[config.mk]
export PLATFORM = ihp-sg13g2
export DESIGN_NAME = alu_arbiter
export DESIGN_NICKNAME = d
export VERILOG_FILES = /design/src/rtl/alu_arbiter.sv
export SDC_FILE = /design/constraint.sdc
export NUM_CORES = 1
export LEC_CHECK = 0
export ABC_AREA = 1
export BUFFER_PORTS_ARGS = -buffer_cell sg13g2_buf_2
export CAP_MARGIN = 20
export CORE_MARGIN = 25
export CORE_UTILIZATION = 46
export DETAILED_ROUTE_END_ITERATION = 16
export GPL_TIMING_DRIVEN = 0
export MAX_ROUTING_LAYER = Metal4
export PLACE_DENSITY = 0.78
export SLEW_MARGIN = 10
export SYNTH_ARGS = -nofsm -noshare
export SYNTH_HDL_FRONTEND = slang
export SYNTH_SLANG_ARGS = --single-unit
[constraint.sdc]
create_clock -name clk -period 1.6 [get_ports clk]
set_input_delay 0.32 -clock clk [delete_from_list [all_inputs] [get_ports clk]]
set_output_delay 0.32 -clock clk [all_outputs]
set_load 0.01 [all_outputs]
[src/rtl/alu_arbiter.sv]
`timescale 1ns/1ps
// -----------------------------------------------------------------------------
// alu_arbiter
//
// Shares one external ALU between two requesters.  A round-robin arbiter
// accepts one operation at a time.  The accepted operands and opcode are held
// on the ALU inputs.  After ALU_LAT edges the ALU result is captured and then
// returned to the requester that issued the operation.  Only one operation is
// in flight at any time.
//
// Ports
//   clk                      sole clock, rising edge
//   rst                      asynchronous, active-high reset
//   req0_valid / req1_valid  requester has an operation pending
//   req0_ready / req1_ready  operation accepted this cycle (combinational)
//   reqN_a, reqN_b [7:0]     operands of requester N
//   reqN_oper [3:0]          opcode of requester N, forwarded unmodified
//   resp0_valid/resp1_valid  result available for requester N
//   resp0_ready/resp1_ready  requester N consumes the result
//   respN_data [15:0]        result {msb,lsb}; zero when not valid
//   alu_a, alu_b [7:0]       operands driven to the shared ALU
//   alu_oper [3:0]           opcode driven to the shared ALU
//   alu_msb, alu_lsb [7:0]   ALU result halves
//   busy                     high whenever the FSM is not in IDLE
// -----------------------------------------------------------------------------
module alu_arbiter #(
    parameter int ALU_LAT = 1
) (
    input  logic        clk,
    input  logic        rst,

    input  logic        req0_valid,
    output logic        req0_ready,
    input  logic [7:0]  req0_a,
    input  logic [7:0]  req0_b,
    input  logic [3:0]  req0_oper,

    input  logic        req1_valid,
    output logic        req1_ready,
    input  logic [7:0]  req1_a,
    input  logic [7:0]  req1_b,
    input  logic [3:0]  req1_oper,

    output logic        resp0_valid,
    input  logic        resp0_ready,
    output logic [15:0] resp0_data,

    output logic        resp1_valid,
    input  logic        resp1_ready,
    output logic [15:0] resp1_data,

    output logic [7:0]  alu_a,
    output logic [7:0]  alu_b,
    output logic [3:0]  alu_oper,
    input  logic [7:0]  alu_msb,
    input  logic [7:0]  alu_lsb,

    output logic        busy
);

    typedef enum logic [1:0] {
        IDLE = 2'd0,
        EXEC = 2'd1,
        RESP = 2'd2
    } state_t;

    // Counter reload value; ALU_LAT is limited to 1..7 so three bits suffice.
    localparam logic [2:0] LAT_LOAD = 3'(ALU_LAT);

    state_t      state_r;
    logic [2:0]  cnt_r;
    logic [7:0]  a_r;
    logic [7:0]  b_r;
    logic [3:0]  oper_r;
    logic        gnt_r;        // owner of the in-flight operation
    logic        last_r;       // requester granted most recently
    logic        resp0_valid_r;
    logic        resp1_valid_r;
    logic [15:0] resp0_data_r;
    logic [15:0] resp1_data_r;

    logic        any_s;
    logic        grant_s;
    logic        accept_s;
    logic        hs_s;
    logic [7:0]  sel_a_s;
    logic [7:0]  sel_b_s;
    logic [3:0]  sel_oper_s;

    // Round-robin choice: on contention the requester that did not win last
    // time is picked; a lone requester always wins.
    function automatic logic pick_grant(input logic v0, input logic v1, input logic last);
        logic g;
        if (v0 && v1) begin
            g = ~last;
        end else if (v1) begin
            g = 1'b1;
        end else begin
            g = 1'b0;
        end
        return g;
    endfunction

    // Arbitration and accept qualification.
    always_comb begin
        any_s    = req0_valid | req1_valid;
        grant_s  = pick_grant(req0_valid, req1_valid, last_r);
        accept_s = (state_r == IDLE) && any_s;
    end

    // Ready is combinational so a request can be taken in the cycle it is seen.
    always_comb begin
        if (accept_s) begin
            req0_ready = ~grant_s;
            req1_ready = grant_s;
        end else begin
            req0_ready = 1'b0;
            req1_ready = 1'b0;
        end
    end

    // Operand mux feeding the latch registers on accept.
    always_comb begin
        if (grant_s) begin
            sel_a_s    = req1_a;
            sel_b_s    = req1_b;
            sel_oper_s = req1_oper;
        end else begin
            sel_a_s    = req0_a;
            sel_b_s    = req0_b;
            sel_oper_s = req0_oper;
        end
    end

    // Response handshake; ready from the non-owning requester is ignored.
    always_comb begin
        if (state_r == RESP) begin
            if (gnt_r) begin
                hs_s = resp1_valid_r & resp1_ready;
            end else begin
                hs_s = resp0_valid_r & resp0_ready;
            end
        end else begin
            hs_s = 1'b0;
        end
    end

    // Main FSM: accept, wait ALU_LAT edges, capture, hold result until consumed.
    always_ff @(posedge clk or posedge rst) begin
        if (rst) begin
            state_r       <= IDLE;
            cnt_r         <= 3'd0;
            a_r           <= 8'h00;
            b_r           <= 8'h00;
            oper_r        <= 4'h0;
            gnt_r         <= 1'b0;
            last_r        <= 1'b1;
            resp0_valid_r <= 1'b0;
            resp1_valid_r <= 1'b0;
            resp0_data_r  <= 16'h0000;
            resp1_data_r  <= 16'h0000;
        end else begin
            case (state_r)
                IDLE: begin
                    if (accept_s) begin
                        a_r     <= sel_a_s;
                        b_r     <= sel_b_s;
                        oper_r  <= sel_oper_s;
                        gnt_r   <= grant_s;
                        last_r  <= grant_s;
                        cnt_r   <= LAT_LOAD;
                        state_r <= EXEC;
                    end else begin
                        state_r <= IDLE;
                    end
                end
                EXEC: begin
                    if (cnt_r != 3'd0) begin
                        cnt_r <= cnt_r - 3'd1;
                    end else begin
                        // ALU output is valid now: route it to the owner only.
                        if (gnt_r) begin
                            resp1_valid_r <= 1'b1;
                            resp1_data_r  <= {alu_msb, alu_lsb};
                            resp0_valid_r <= 1'b0;
                            resp0_data_r  <= 16'h0000;
                        end else begin
                            resp0_valid_r <= 1'b1;
                            resp0_data_r  <= {alu_msb, alu_lsb};
                            resp1_valid_r <= 1'b0;
                            resp1_data_r  <= 16'h0000;
                        end
                        state_r <= RESP;
                    end
                end
                RESP: begin
                    if (hs_s) begin
                        resp0_valid_r <= 1'b0;
                        resp1_valid_r <= 1'b0;
                        resp0_data_r  <= 16'h0000;
                        resp1_data_r  <= 16'h0000;
                        state_r       <= IDLE;
                    end else begin
                        state_r <= RESP;
                    end
                end
                default: begin
                    state_r       <= IDLE;
                    cnt_r         <= 3'd0;
                    resp0_valid_r <= 1'b0;
                    resp1_valid_r <= 1'b0;
                    resp0_data_r  <= 16'h0000;
                    resp1_data_r  <= 16'h0000;
                end
            endcase
        end
    end

    // Outputs come straight from registers.
    assign alu_a       = a_r;
    assign alu_b       = b_r;
    assign alu_oper    = oper_r;
    assign resp0_valid = resp0_valid_r;
    assign resp1_valid = resp1_valid_r;
    assign resp0_data  = resp0_data_r;
    assign resp1_data  = resp1_data_r;
    assign busy        = (state_r != IDLE);

endmodule
# After elaboration in Yosys (flattened, before gate mapping)
# Cells that the tools add are included.
# classes
n_bitwise	7
n_mux	30
eq_ne	6
n_addsub	1
reduce_logical	8
# op_table
op	n
$pmux 16 s3	2
$mux 16	5
$mux 8	2
$mux 1	12
$pmux 3 s3	1
$ne 2x2->1 const B	4
$mux 3	2
$pmux 1 s3	2
$pmux 2 s3	1
$reduce_and 3->1	2
$mux 2	2
$mux 4	1
$not 1->1	4
$reduce_bool 3->1	1
$sub 3x1->3 const B	1
$and 1x1->1	2
$eq 2x1->1 const B	1
$eq 2x2->1 const B	1
$logic_and 1x1->1	2
$logic_not 2->1	1
$reduce_and 2->1	1
$reduce_bool 2->1	1
$or 1x1->1	1
# totals
input_bits	62
register_bits	61
elab_cells	63
output_inout_bits	57

# Logic depth before layout (Yosys ltp)
# Gate-level depths: netlist (run 1).
# depth
word_depth	5
mapped_depth	8
ltp_nobuf	7

# Least setup slack after synthesis (run 1)
# OpenSTA, ideal clock, no wires.
# synth_path
path_kind	input-to-output
from	input req0_valid
to	output req0_ready
path_slack_ns	0.592
n_path_buf	2
cell_stages	4
arrival_time_ns	0.688
required_time_ns	1.280
path_cell_list	o21ai_1 > buf_4 > nor2_2 > buf_2
# synth_between
elab_chain_len	4
word_cells_on_any_way	6
classes_between	2 x mux; 2 x bitwise; 2 x reduce/logical
# synth_rtl
element	line	rtl
start, declared	32	input logic req0_valid,
$logic_and 1x1->1	94	if (v0 && v1) begin
$mux 1	94	
$not 1->1	114	req0_ready = ~grant_s;
$mux 1 *	113	if (accept_s) begin
end, declared	33	output logic req0_ready,
# Every way passes the cells marked *; elsewhere a longest branch is shown, timed or not.

# Worst setup path in the final report (run 1)
# layout_path
from	register state_r[1]
to	output req0_ready
# layout_between
elab_chain_len	3
# layout_rtl
element	line	rtl
start, declared	70	state_t state_r;
start signal, assigned	151	state_r <= IDLE;
start signal, assigned	172	state_r <= EXEC;
start signal, assigned	174	state_r <= IDLE;
$logic_not 2->1	108	accept_s = (state_r == IDLE) && any_s;
$logic_and 1x1->1	108	
$mux 1	113	
# Every way passes these cells.

==> results of run 1 <==
synth_stat cells, drive strengths merged:
cell type and instances:
a21o 2, a21oi 4, buf 19, dfrbpq 61
inv 27, nand2 141, nand3 61, nor2 40
o21ai 3, xor2 1
report_power, final:
part           internal [mW]  switching [mW]  total, mW
clock network          0.757           0.426       1.18
logic                  0.981            1.33       2.31
registers               2.97           0.255       3.22
total                   4.70            2.01       6.71
how the worst max path moves through the flow:
stage / depth (start not counted) / startpoint / slack [ns] / to
2_1_floorplan: 1 / rst / 0.002 / alu_a[0]$_DFFE_PP0P_
3_3_place_gp: 2 / rst / -0.43 / resp0_data[15]$_DFFE_PP0P_
3_5_place_dp: 10 / resp1_ready / 0.06 / resp1_valid$_DFFE_PP0P_
4_1_cts: 7 / state_r[0]$_DFFE_PP0P_ / 0.04 / req0_ready
5_1_grt: 7 / state_r[1]$_DFFE_PP0P_ / 0.02 / req0_ready
6_report: 7 / state_r[1]$_DFFE_PP0P_ / 0.13 / req0_ready
critical path, stage by stage, from the launching register on:
cell and delay [ns]:
dfrbpq_1 0.20, nor2_2 0.09, o21ai_1 0.06, buf_4 0.09, buf_2 0.11, nor2_2 0.08, buf_2 0.10, buf_2 0.09
cells by family (layout without fill, tap and decap cells):
| group | count (synthesis) | after routing | synth area share (%) |
|---|---|---|---|
| AND/OR/NAND/NOR | 242 | 242 | 37.8 |
| flip-flops | 61 | 61 | 53.7 |
| buffers and inverters | 46 | 216 | 6.58 |
| XOR/XNOR | 1 | 1 | 0.261 |
| AO/OA/AOI/OAI | 9 | 9 | 1.69 |
stage by stage:
stage	std cells	cell area [sq um]	setup slack, ns	hold slack [ns]
2_1_floorplan	359	5570	0.00171	0.288
3_3_place_gp	477	6640	-0.432	0.275
3_5_place_dp	506	6850	0.0629	0.276
4_1_cts	526	7260	0.0449	0.159
5_1_grt	529	7280	0.0206	0.133
6_report	529	7280	0.132	0.172
metal layers:
layer | track usage, % | vias to the layer above | share of wire [%]
Metal5 | - | - | 0
Metal4 | 0 | 0 | 2.2
Metal3 | 12.6 | 56 | 51
Metal2 | 16.2 | 1258 | 47
Metal1 | - | 1509 | -
timing repair:
item | CTS | global route
gates resized for setup | 2 | 1
setup buffers | 0 | 3
pin swaps | 0 | 2
setup endpoints to repair | 1 | 1
layout make-up:
type,count,share of cell area [%]
buffer,19,2.91
inverter,27,2.12
clock buffer,17,5.38
sequential,61,41.0
multi-input combinational,252,30.4
clock inverter,3,0.224
timing repair buffer,150,17.9
sequential cells by signal, summed over array words and instances (netlist names):
name,cells
resp0_valid,1
state_r,2
resp1_data,16
resp1_valid,1
alu_b,8
last_r,1
alu_a,8
cnt_r,3
alu_oper,4
gnt_r,1
resp0_data,16
==> flow_metrics.tcl, run 1 <==
set metrics [dict create \
    io-pin-count 119 \
    syn-cell-area_sq_um 5570 \
    gr-total-overflow 0 \
    yosys.cell_types.count 17 \
    antennaDiodeCount 0 \
    fin_nets 590 \
    status "complete, but fails checks" \
    grt_first_pass_wirelength_um 20000 \
    p_leak_nw 316 \
    worstSkewPairLatency_ns 0.33 \
    metal4_length_um 289 \
    r2r_cells 10 \
    total_power_mw 6.71 \
    min_to "alu_oper[1]$_DFFE_PP0P_" \
    track_usage_pct 9.85 \
    clkSlewWorstSetupHoldPaths_ns 0.03 \
    die_area_sq_um 25600 \
    relSlewSlack_pct 90.0 \
    violations "max-fanout violations" \
    avgSynthCellArea_sq_um 15.5 \
    cap_violations 0 \
    ant_nets 0 \
    syn_nets 421 \
    arrival_ns 1.15 \
    numPortBuffers 118 \
    setup-tns-final_ns 0 \
    clock_sinks 61 \
    cts_buffers 17 \
    crit_path_start_kind "flop" \
    drive_gt1_share_pct 42.0 \
    min_from "req0_oper[1]" \
    yosysTopAreaCell "dfrbpq_1" \
    min_path_cells 3 \
    fin_crit_ns 1.47 \
    reg2reg_to "resp1_valid$_DFFE_PP0P_" \
    synthCells 359 \
    min_period_over_period_pct 91.7 \
    critical_path_class "flop to primary output" \
    postCtsHoldBufs 0 \
    placementRows 28 \
    yosysSeqAreaShare_pct 53.7 \
    vias 2823 \
    fillers 616 \
    critPathCaptureType "primary output" \
    regArea_sq_um 2990 \
    antenna_found_initial 0 \
    setup_viol 0 \
    die_w_um 160 \
    gp_congestion 0.711 \
    r2r_slack_ns 0.19 \
    synth-seq-cells 61 \
    drv_fanout 1 \
    cts_root_buf "buf_4" \
    wl_metal3_um 6740 \
    areaGrowthSynthToFinish_pct 30.9 \
    drt-wirelength-per-cell_um 25.0 \
    crit_required_ns 1.28 \
    drv_slew 0 \
    cts_tree "built" \
    core-area_sq_um 11600 \
    drc 0 \
    rsz0062_at_grt "no" \
    reg2reg_from "gnt_r$_DFFE_PP0P_" \
    synth_top_area_share_pct 53.7 \
    first_pass_iters 4 \
    skew_ns 0.00425 \
    die_y_um 160 \
    multi_input_area_sq_um 2220 \
    ys_top_cells_by_area "dfrbpq_1, nand2_2, nand2_1" \
    cts_max_level 4 \
    fin_util_pct 62.9 \
    grt_pass1_vias 3001 \
    path_max_fanout 8 \
    hold_class "input port to flop" \
    power_density_nw_per_um2 922 \
    initial_core_util_pct 48.1 \
    vias_per_cell 5.34 \
    cts_buffer_depth 2 \
    dp_hpwl_um 10800 \
    grt_max_degree 17 \
    drt-total-wl_um 13200 \
    yosys_warnings 1 \
    tightestPinTransition_ns 0.250 \
    layout_common_cells "buf_2, nand2_1, nand2_2" \
    wl_metal2_um 6180 \
    hold_violations 0 \
    layout.cells.most_common "buf_2" \
    drt_iter0_drc 155 \
    irDropWorstVdd_mv 10.6 \
    taps 0 \
    fmax_mhz 681 \
]
(Power assumes the default switching activity.)
==> run 2, diff against run 1 <==
--- a/config.mk
+++ b/config.mk
@@ -5,15 +5,15 @@
 export SDC_FILE = /design/constraint.sdc
 export NUM_CORES = 1
 export LEC_CHECK = 0
-export ABC_AREA = 1
+export ABC_AREA = 0
 export BUFFER_PORTS_ARGS = -buffer_cell sg13g2_buf_2
 export CAP_MARGIN = 20
 export CORE_MARGIN = 25
-export CORE_UTILIZATION = 46
+export CORE_UTILIZATION = 44
 export DETAILED_ROUTE_END_ITERATION = 16
 export GPL_TIMING_DRIVEN = 0
 export MAX_ROUTING_LAYER = Metal4
-export PLACE_DENSITY = 0.78
+export PLACE_DENSITY = 0.77
 export SLEW_MARGIN = 10
 export SYNTH_ARGS = -nofsm -noshare
 export SYNTH_HDL_FRONTEND = slang
==> run 2 against run 1 <==
Net effect:
- the flow still finishes with violations (max-fanout violations)
- synthesized area is 14% lower
- sequential share of layout area is 5.4 points higher
- maximum frequency is 0.83% higher
- critical path type unchanged
- largest power group unchanged
==> flow_metrics.tcl, run 2 <==
set metrics [dict create \
    hold_class "input port to flop" \
    arrival_ns 1.14 \
    synth.most_common_cell "nand2_1" \
    drt-wirelength-per-cell_um 27.1 \
    drt-total-wl_um 11800 \
    cts_buffer_depth 2 \
    fin_cells 436 \
    die_area_sq_um 23800 \
    first_pass_iters 5 \
    yosys.cell_types.count 24 \
    hold_violations 0 \
    ys_top_cells_by_area "dfrbpq_1, nand2_1, o21ai_1" \
    cts_tree "built" \
    grt_first_pass_wirelength_um 17700 \
    avgSynthCellArea_sq_um 17.4 \
    path_common_cell "buf_2" \
    yosysSeqAreaShare_pct 62.4 \
    fin_ws_ns 0.144 \
    switching_power_mw 1.65 \
    placementRows 27 \
    clkSlewWorstSetupHoldPaths_ns 0.03 \
    crit_cells 5 \
    crit_required_ns 1.28 \
    dpl.cell_count 416 \
    fmax_mhz 687 \
    use_metal4_pct 0 \
    grt_pass1_vias 2521 \
    use_metal2_pct 16.4 \
    drv_fanout 1 \
    yosys_warnings 1 \
    swShare_pct 26.5 \
    critical_path_class "flop to primary output" \
    path_max_fanout 7 \
    synth_xor_xnor_area_share_pct 0 \
    numPortBuffers 118 \
    critPathBufInv 3 \
    skew_ns 0.00204 \
    taps 0 \
    synth-seq-cells 61 \
    cap_violations 0 \
    tightestPinTransition_ns 0.435 \
    die_w_um 154 \
    post-cts-setup-buffers 0 \
    violations "max-fanout violations" \
    vias 2357 \
    synth_comb_area_leader "simple AND/OR/NAND/NOR gates" \
    power_density_nw_per_um2 968 \
    synthCells 276 \
    irDropWorstVdd_mv 13.8 \
    setup-tns-final_ns 0 \
    sequentialPowerShare_pct 52.1 \
    gp_congestion 0.714 \
    gr-total-overflow 0 \
    rsz0062_at_grt "no" \
    synth-simple-area-share_pct 15.7 \
    grt_max_degree 17 \
    cts_max_level 4 \
    top_usage_layer "Metal2" \
    p_leak_nw 303 \
    ant_nets 0 \
    post-place-ws_ns 0.197 \
    io-pin-count 119 \
    layout_common_cells "buf_2, nand2_1, dfrbpq_1" \
    critPathTopFamily "buffers and inverters" \
    yosysTopAreaCell "dfrbpq_1" \
    vias_per_cell 5.41 \
    drv_slew 0 \
    drive_gt1_share_pct 35.1 \
    drc 0 \
    r2r_cells 6 \
    cts_root_buf "buf_4" \
    p_comb_share_pct 28.8 \
    drt_iter0_drc 134 \
    cp_slowest_cell "dfrbpq_1" \
    path_cells "nor2_2 -> and3_1 -> buf_1 -> buf_2 -> buf_2" \
    antennaDiodeCount 0 \
    total_power_mw 6.22 \
    core-area_sq_um 10600 \
    dp_hpwl_um 9650 \
    synth_top_flop_cell "dfrbpq_1" \
    cts_buffers 17 \
    cpPeakStageDelay_ns 0.24 \
    antenna_found_initial 0 \
    holdWs_ns 0.151 \
    die_y_um 154 \
    min_period_over_period_pct 91.0 \
    status "complete, but fails checks" \
    setup_viol 0 \
    syn_nets 338 \
    critPathCaptureType "primary output" \
    r2r_slack_ns 0.20 \
    crit_path_start_kind "flop" \
    fin_nets 497 \
    syn-cell-area_sq_um 4790 \
    track_usage_pct 9.59 \
    fin_crit_ns 1.46 \
    synth_top_area_share_pct 62.4 \
    relSlewSlack_pct 82.6 \
    metal3_usage_pct 11.7 \
    synth_compound_area_share_pct 13.6 \
    layout.cells.most_common "buf_2" \
    synth_mux_area_share_pct 0.417 \
    p_clk_share_pct 19.1 \
    internal-power_mw 4.57 \
    min_path_cells 3 \
    worstSkewPairLatency_ns 0.33 \
    areaGrowthSynthToFinish_pct 34.3 \
    clock_sinks 61 \
    synth_commonest_cells "nand2_1, dfrbpq_1, inv_1" \
    initial_core_util_pct 45.3 \
]
run 2: cell types whose count changed after synthesis, moves of 3 or more:
cell	previous run	this run
nand2_2	63	1
nand3_1	61	2
nor2_1	38	1
o21ai_1	3	38
a22oi_1	0	22
inv_1	23	39
inv_2	4	0
nand2_1	78	74
and3_1	0	3
run 2: final timing paths:
| check | endpoint | startpoint |
|---|---|---|
| min in group asynchronous | resp1_data[6]$_DFFE_PP0P_ | rst |
| worst max-delay path | req0_ready | state_r[0]$_DFFE_PP0P_ |
| worst max register to register | resp0_data[3]$_DFFE_PP0P_ | state_r[1]$_DFFE_PP0P_ |
| worst min-delay path | resp0_data[7]$_DFFE_PP0P_ | alu_lsb[7] |
| max in group asynchronous | cnt_r[2]$_DFFE_PP0P_ | rst |
| worst min register to register | alu_a[4]$_DFFE_PP0P_ | alu_a[4]$_DFFE_PP0P_ |
run 2: final cells by class:
| class | instances | area [sq um] |
|---|---|---|
| Multi-Input combinational cell | 160 | 1430 |
| Clock buffer | 17 | 392 |
| Buffer | 16 | 165 |
| Fill cell | 556 | 4150 |
| Timing Repair Buffer | 140 | 1230 |
| Inverter | 39 | 212 |
| Clock inverter | 3 | 16.3 |
| Sequential cell | 61 | 2990 |
run 2: power groups by stage:
stage	combinational (mW)	sequential [mW]	clock (mW)
after floorplan	0.830	3.35	0
after global placement	1.72	3.25	0
after detailed placement	1.83	3.27	0
after CTS	1.83	3.25	1.20
after global routing	2.02	3.31	1.28
final	1.79	3.25	1.19
run 2: cells by family (layout without fill, tap and decap cells):
family | count (synthesis) | count (layout)
and+or+nand+nor | 93 | 93
buffers and inverters | 55 | 215
DFF | 61 | 61
muxes | 1 | 1
AOI/OAI and AO/OA | 66 | 66
run 2: what timing repair did:
item / 4_1_cts / 5_1_grt
endpoints found under the setup margin: 0 / 2
hold buffers: 0 / 0
resized for setup: 0 / 1
run 2: stage by stage:
step | area [sq um] | util [%]
2_1_floorplan | 4790 | -
3_3_place_gp | 5860 | 55.4
3_5_place_dp | 6020 | 56.9
4_1_cts | 6430 | 60.8
5_1_grt | 6430 | 60.8
6_report | 6430 | 60.8
run 2: tightest hold or removal path, cell delays in order:
cell     delay, ns
buf_2         0.06
nand2_2       0.03
o21ai_1       0.04
run 2: routing by layer:
metal   vias to the layer above  wire length [um]  part of all wire (%)
Metal5                        -                 0                     0
Metal4                        0                32                  0.27
Metal3                       14              5780                    49
Metal2                     1074              6020                    51
Metal1                     1269                 -                     -
==> run 3, diff against run 2 <==
--- a/config.mk
+++ b/config.mk
@@ -6,11 +6,11 @@
 export NUM_CORES = 1
 export LEC_CHECK = 0
 export ABC_AREA = 0
-export BUFFER_PORTS_ARGS = -buffer_cell sg13g2_buf_2
 export CAP_MARGIN = 20
 export CORE_MARGIN = 25
-export CORE_UTILIZATION = 44
+export CORE_UTILIZATION = 55
 export DETAILED_ROUTE_END_ITERATION = 16
+export DONT_BUFFER_PORTS = 1
 export GPL_TIMING_DRIVEN = 0
 export MAX_ROUTING_LAYER = Metal4
 export PLACE_DENSITY = 0.77
==> run 3 against run 2 <==
Net effect:
- the run still ends with max-fanout violations unresolved
- critical path depth fell by 1
- sequential share of layout area rose by 9.5 points
- sequential power increased by 7.1%
- global-route usage grew 0.40 points
- worst setup slack improved by 0.032 ns
- design area fell by 17%
- register-to-register slack hardly changed
- maximum frequency grew 2.2%
- largest cell class unchanged
- combinational power down 38%
- highest routed layer unchanged
- power decreased by 7.3%
- first-iteration DRC count is 44% lower
==> flow_metrics.tcl, run 3 (synthesis gave the netlist of run 2 again) <==
set metrics [dict create \
    status "complete, but fails checks" \
    violations "max-fanout violations" \
    die_area_sq_um 20500 \
    post-cts-setup-buffers 0 \
    drt-wirelength-per-cell_um 33.3 \
    initial_core_util_pct 57.0 \
    cts_root_buf "buf_4" \
    reg2reg_to "resp0_data[3]$_DFFE_PP0P_" \
    vias_per_cell 6.07 \
    placementRows 24 \
    irDropWorstVdd_mv 18.9 \
    die_w_um 143 \
    gr-total-overflow 0 \
    core-area_sq_um 8400 \
    antennaDiodeCount 0 \
    taps 0 \
    critical_path_class "flop to primary output" \
    p_comb_share_pct 19.3 \
    clock_sinks 61 \
    hold_class "input port to flop" \
    switching_power_mw 1.53 \
    antenna_found_initial 0 \
    tightestPinTransition_ns 0.451 \
    fin_nets 377 \
    r2r_cells 6 \
    fillers 407 \
    path_cells "nor2_1 -> and3_1 -> buf_1 -> buf_2" \
    wl_metal2_um 5280 \
    swShare_pct 26.6 \
    hold_violations 0 \
    vias 1917 \
    critPathCaptureType "primary output" \
    first_pass_iters 4 \
    drc 0 \
    cts_tree "built" \
    areaGrowthSynthToFinish_pct 11.6 \
    path_max_fanout 7 \
    fin_crit_ns 1.42 \
    grt_first_pass_wirelength_um 15200 \
    cts_max_level 4 \
    arrival_ns 1.10 \
    setup_viol 0 \
    grt_max_degree 17 \
    sequentialPowerShare_pct 60.3 \
    cts_buffer_depth 2 \
    worstSkewPairLatency_ns 0.33 \
    crit_path_start_kind "flop" \
    drv_slew 0 \
    postCtsHoldBufs 0 \
    drt_iter0_drc 75 \
    crit_required_ns 1.28 \
    fmax_mhz 702 \
    track_usage_pct 9.99 \
    metal4_length_um 19 \
    gp_congestion 0.745 \
    p_leak_nw 226 \
    relSlewSlack_pct 82.0 \
    cpPeakStageDelay_ns 0.23 \
    io-pin-count 119 \
    die_y_um 143 \
    drive_gt1_share_pct 10.8 \
    p_clk_share_pct 20.4 \
    rsz0062_at_grt "no" \
    ant_nets 0 \
    cap_violations 0 \
    fin_ws_ns 0.176 \
    layout_common_cells "nand2_1, dfrbpq_1, inv_1" \
    power_density_nw_per_um2 1080 \
    clkSlewWorstSetupHoldPaths_ns 0.03 \
    min_period_over_period_pct 89.0 \
    min_from "alu_lsb[7]" \
    post-place-ws_ns 0.214 \
    min_path_cells 2 \
    wl_metal3_um 5220 \
    layout.cells.most_common "nand2_1" \
    cts_buffers 17 \
    cp_slowest_cell "dfrbpq_1" \
    reg2reg_from "state_r[1]$_DFFE_PP0P_" \
    design_area_sq_um 5340 \
    numPortBuffers 0 \
    drt-total-wl_um 10500 \
    internal-power_mw 4.23 \
    cts-resized-gates 0 \
    drv_fanout 1 \
    dp_hpwl_um 8630 \
    min_to "resp0_data[7]$_DFFE_PP0P_" \
    grt_pass1_vias 2045 \
    placed_cell_area_sq_um 4940 \
    skew_ns 0.00346 \
    r2r_slack_ns 0.21 \
]
run 3: changes by cell type in the layout (fill, tap and decap cells not counted):
cell / change
buf_1: -2
buf_2: -118
nor2_1: +1
nor2_2: -1
run 3: worst max path at each step:
stage / to / cells after the start / slack [ns] / start
2_1_floorplan: alu_a[0]$_DFFE_PP0P_ / 1 / 0.002 / rst
4_1_cts: req0_ready / 4 / 0.15 / state_r[0]$_DFFE_PP0P_
5_1_grt: resp0_data[15]$_DFFE_PP0P_ / 6 / 0.04 / state_r[1]$_DFFE_PP0P_
3_3_place_gp: resp1_data[7]$_DFFE_PP0P_ / 1 / -0.33 / rst
3_5_place_dp: resp0_data[15]$_DFFE_PP0P_ / 6 / 0.21 / state_r[1]$_DFFE_PP0P_
6_report: req1_ready / 4 / 0.18 / state_r[0]$_DFFE_PP0P_
run 3: final cells by class:
cell class | count | area, sq um | share of cell area [%]
clock buffer | 17 | 392 | 7.33
clock inverter | 3 | 16.3 | 0.306
multi-input combinational | 160 | 1420 | 26.7
inverter | 39 | 212 | 3.97
buffer | 16 | 165 | 3.09
sequential | 61 | 2990 | 55.9
timing repair buffer | 20 | 145 | 2.72
run 3: metal layers:
metal | global-route usage [%] | vias to the layer above | part of all wire, %
Metal4 | 0 | 0 | 0.18
Metal1 | - | 1024 | -
Metal5 | - | - | 0
Metal2 | 17.0 | 885 | 50
Metal3 | 12.3 | 8 | 50
run 3: critical path: cells and delay by family (launching register included):
| family | cells | cell delay [ns] |
|---|---|---|
| flops | 1 | 0.23 |
| simple gates | 2 | 0.31 |
| buf+inv | 2 | 0.23 |
run 3: power by group through the flow:
stage	Combinational, mW	Sequential [mW]	Clock [mW]
6_report	1.11	3.48	1.18
5_1_grt	1.25	3.57	1.26
4_1_cts	1.11	3.52	1.20
3_5_place_dp	1.12	3.53	0
3_3_place_gp	0.987	3.54	0
2_1_floorplan	0.830	3.35	0
run 3: through the flow:
step | TNS [ns] | hold slack [ns] | cells | total power, mW | utilization [%]
5_1_grt | 0 | 0.0466 | 316 | 6.09 | 63.6
3_5_place_dp | 0 | 0.305 | 296 | 4.65 | 58.7
4_1_cts | 0 | 0.0650 | 316 | 5.83 | 63.6
3_3_place_gp | -19.55 | 0.303 | 276 | 4.52 | 57.0
6_report | 0 | 0.0757 | 316 | 5.77 | 63.6
2_1_floorplan | 0 | 0.275 | 276 | 4.18 | -
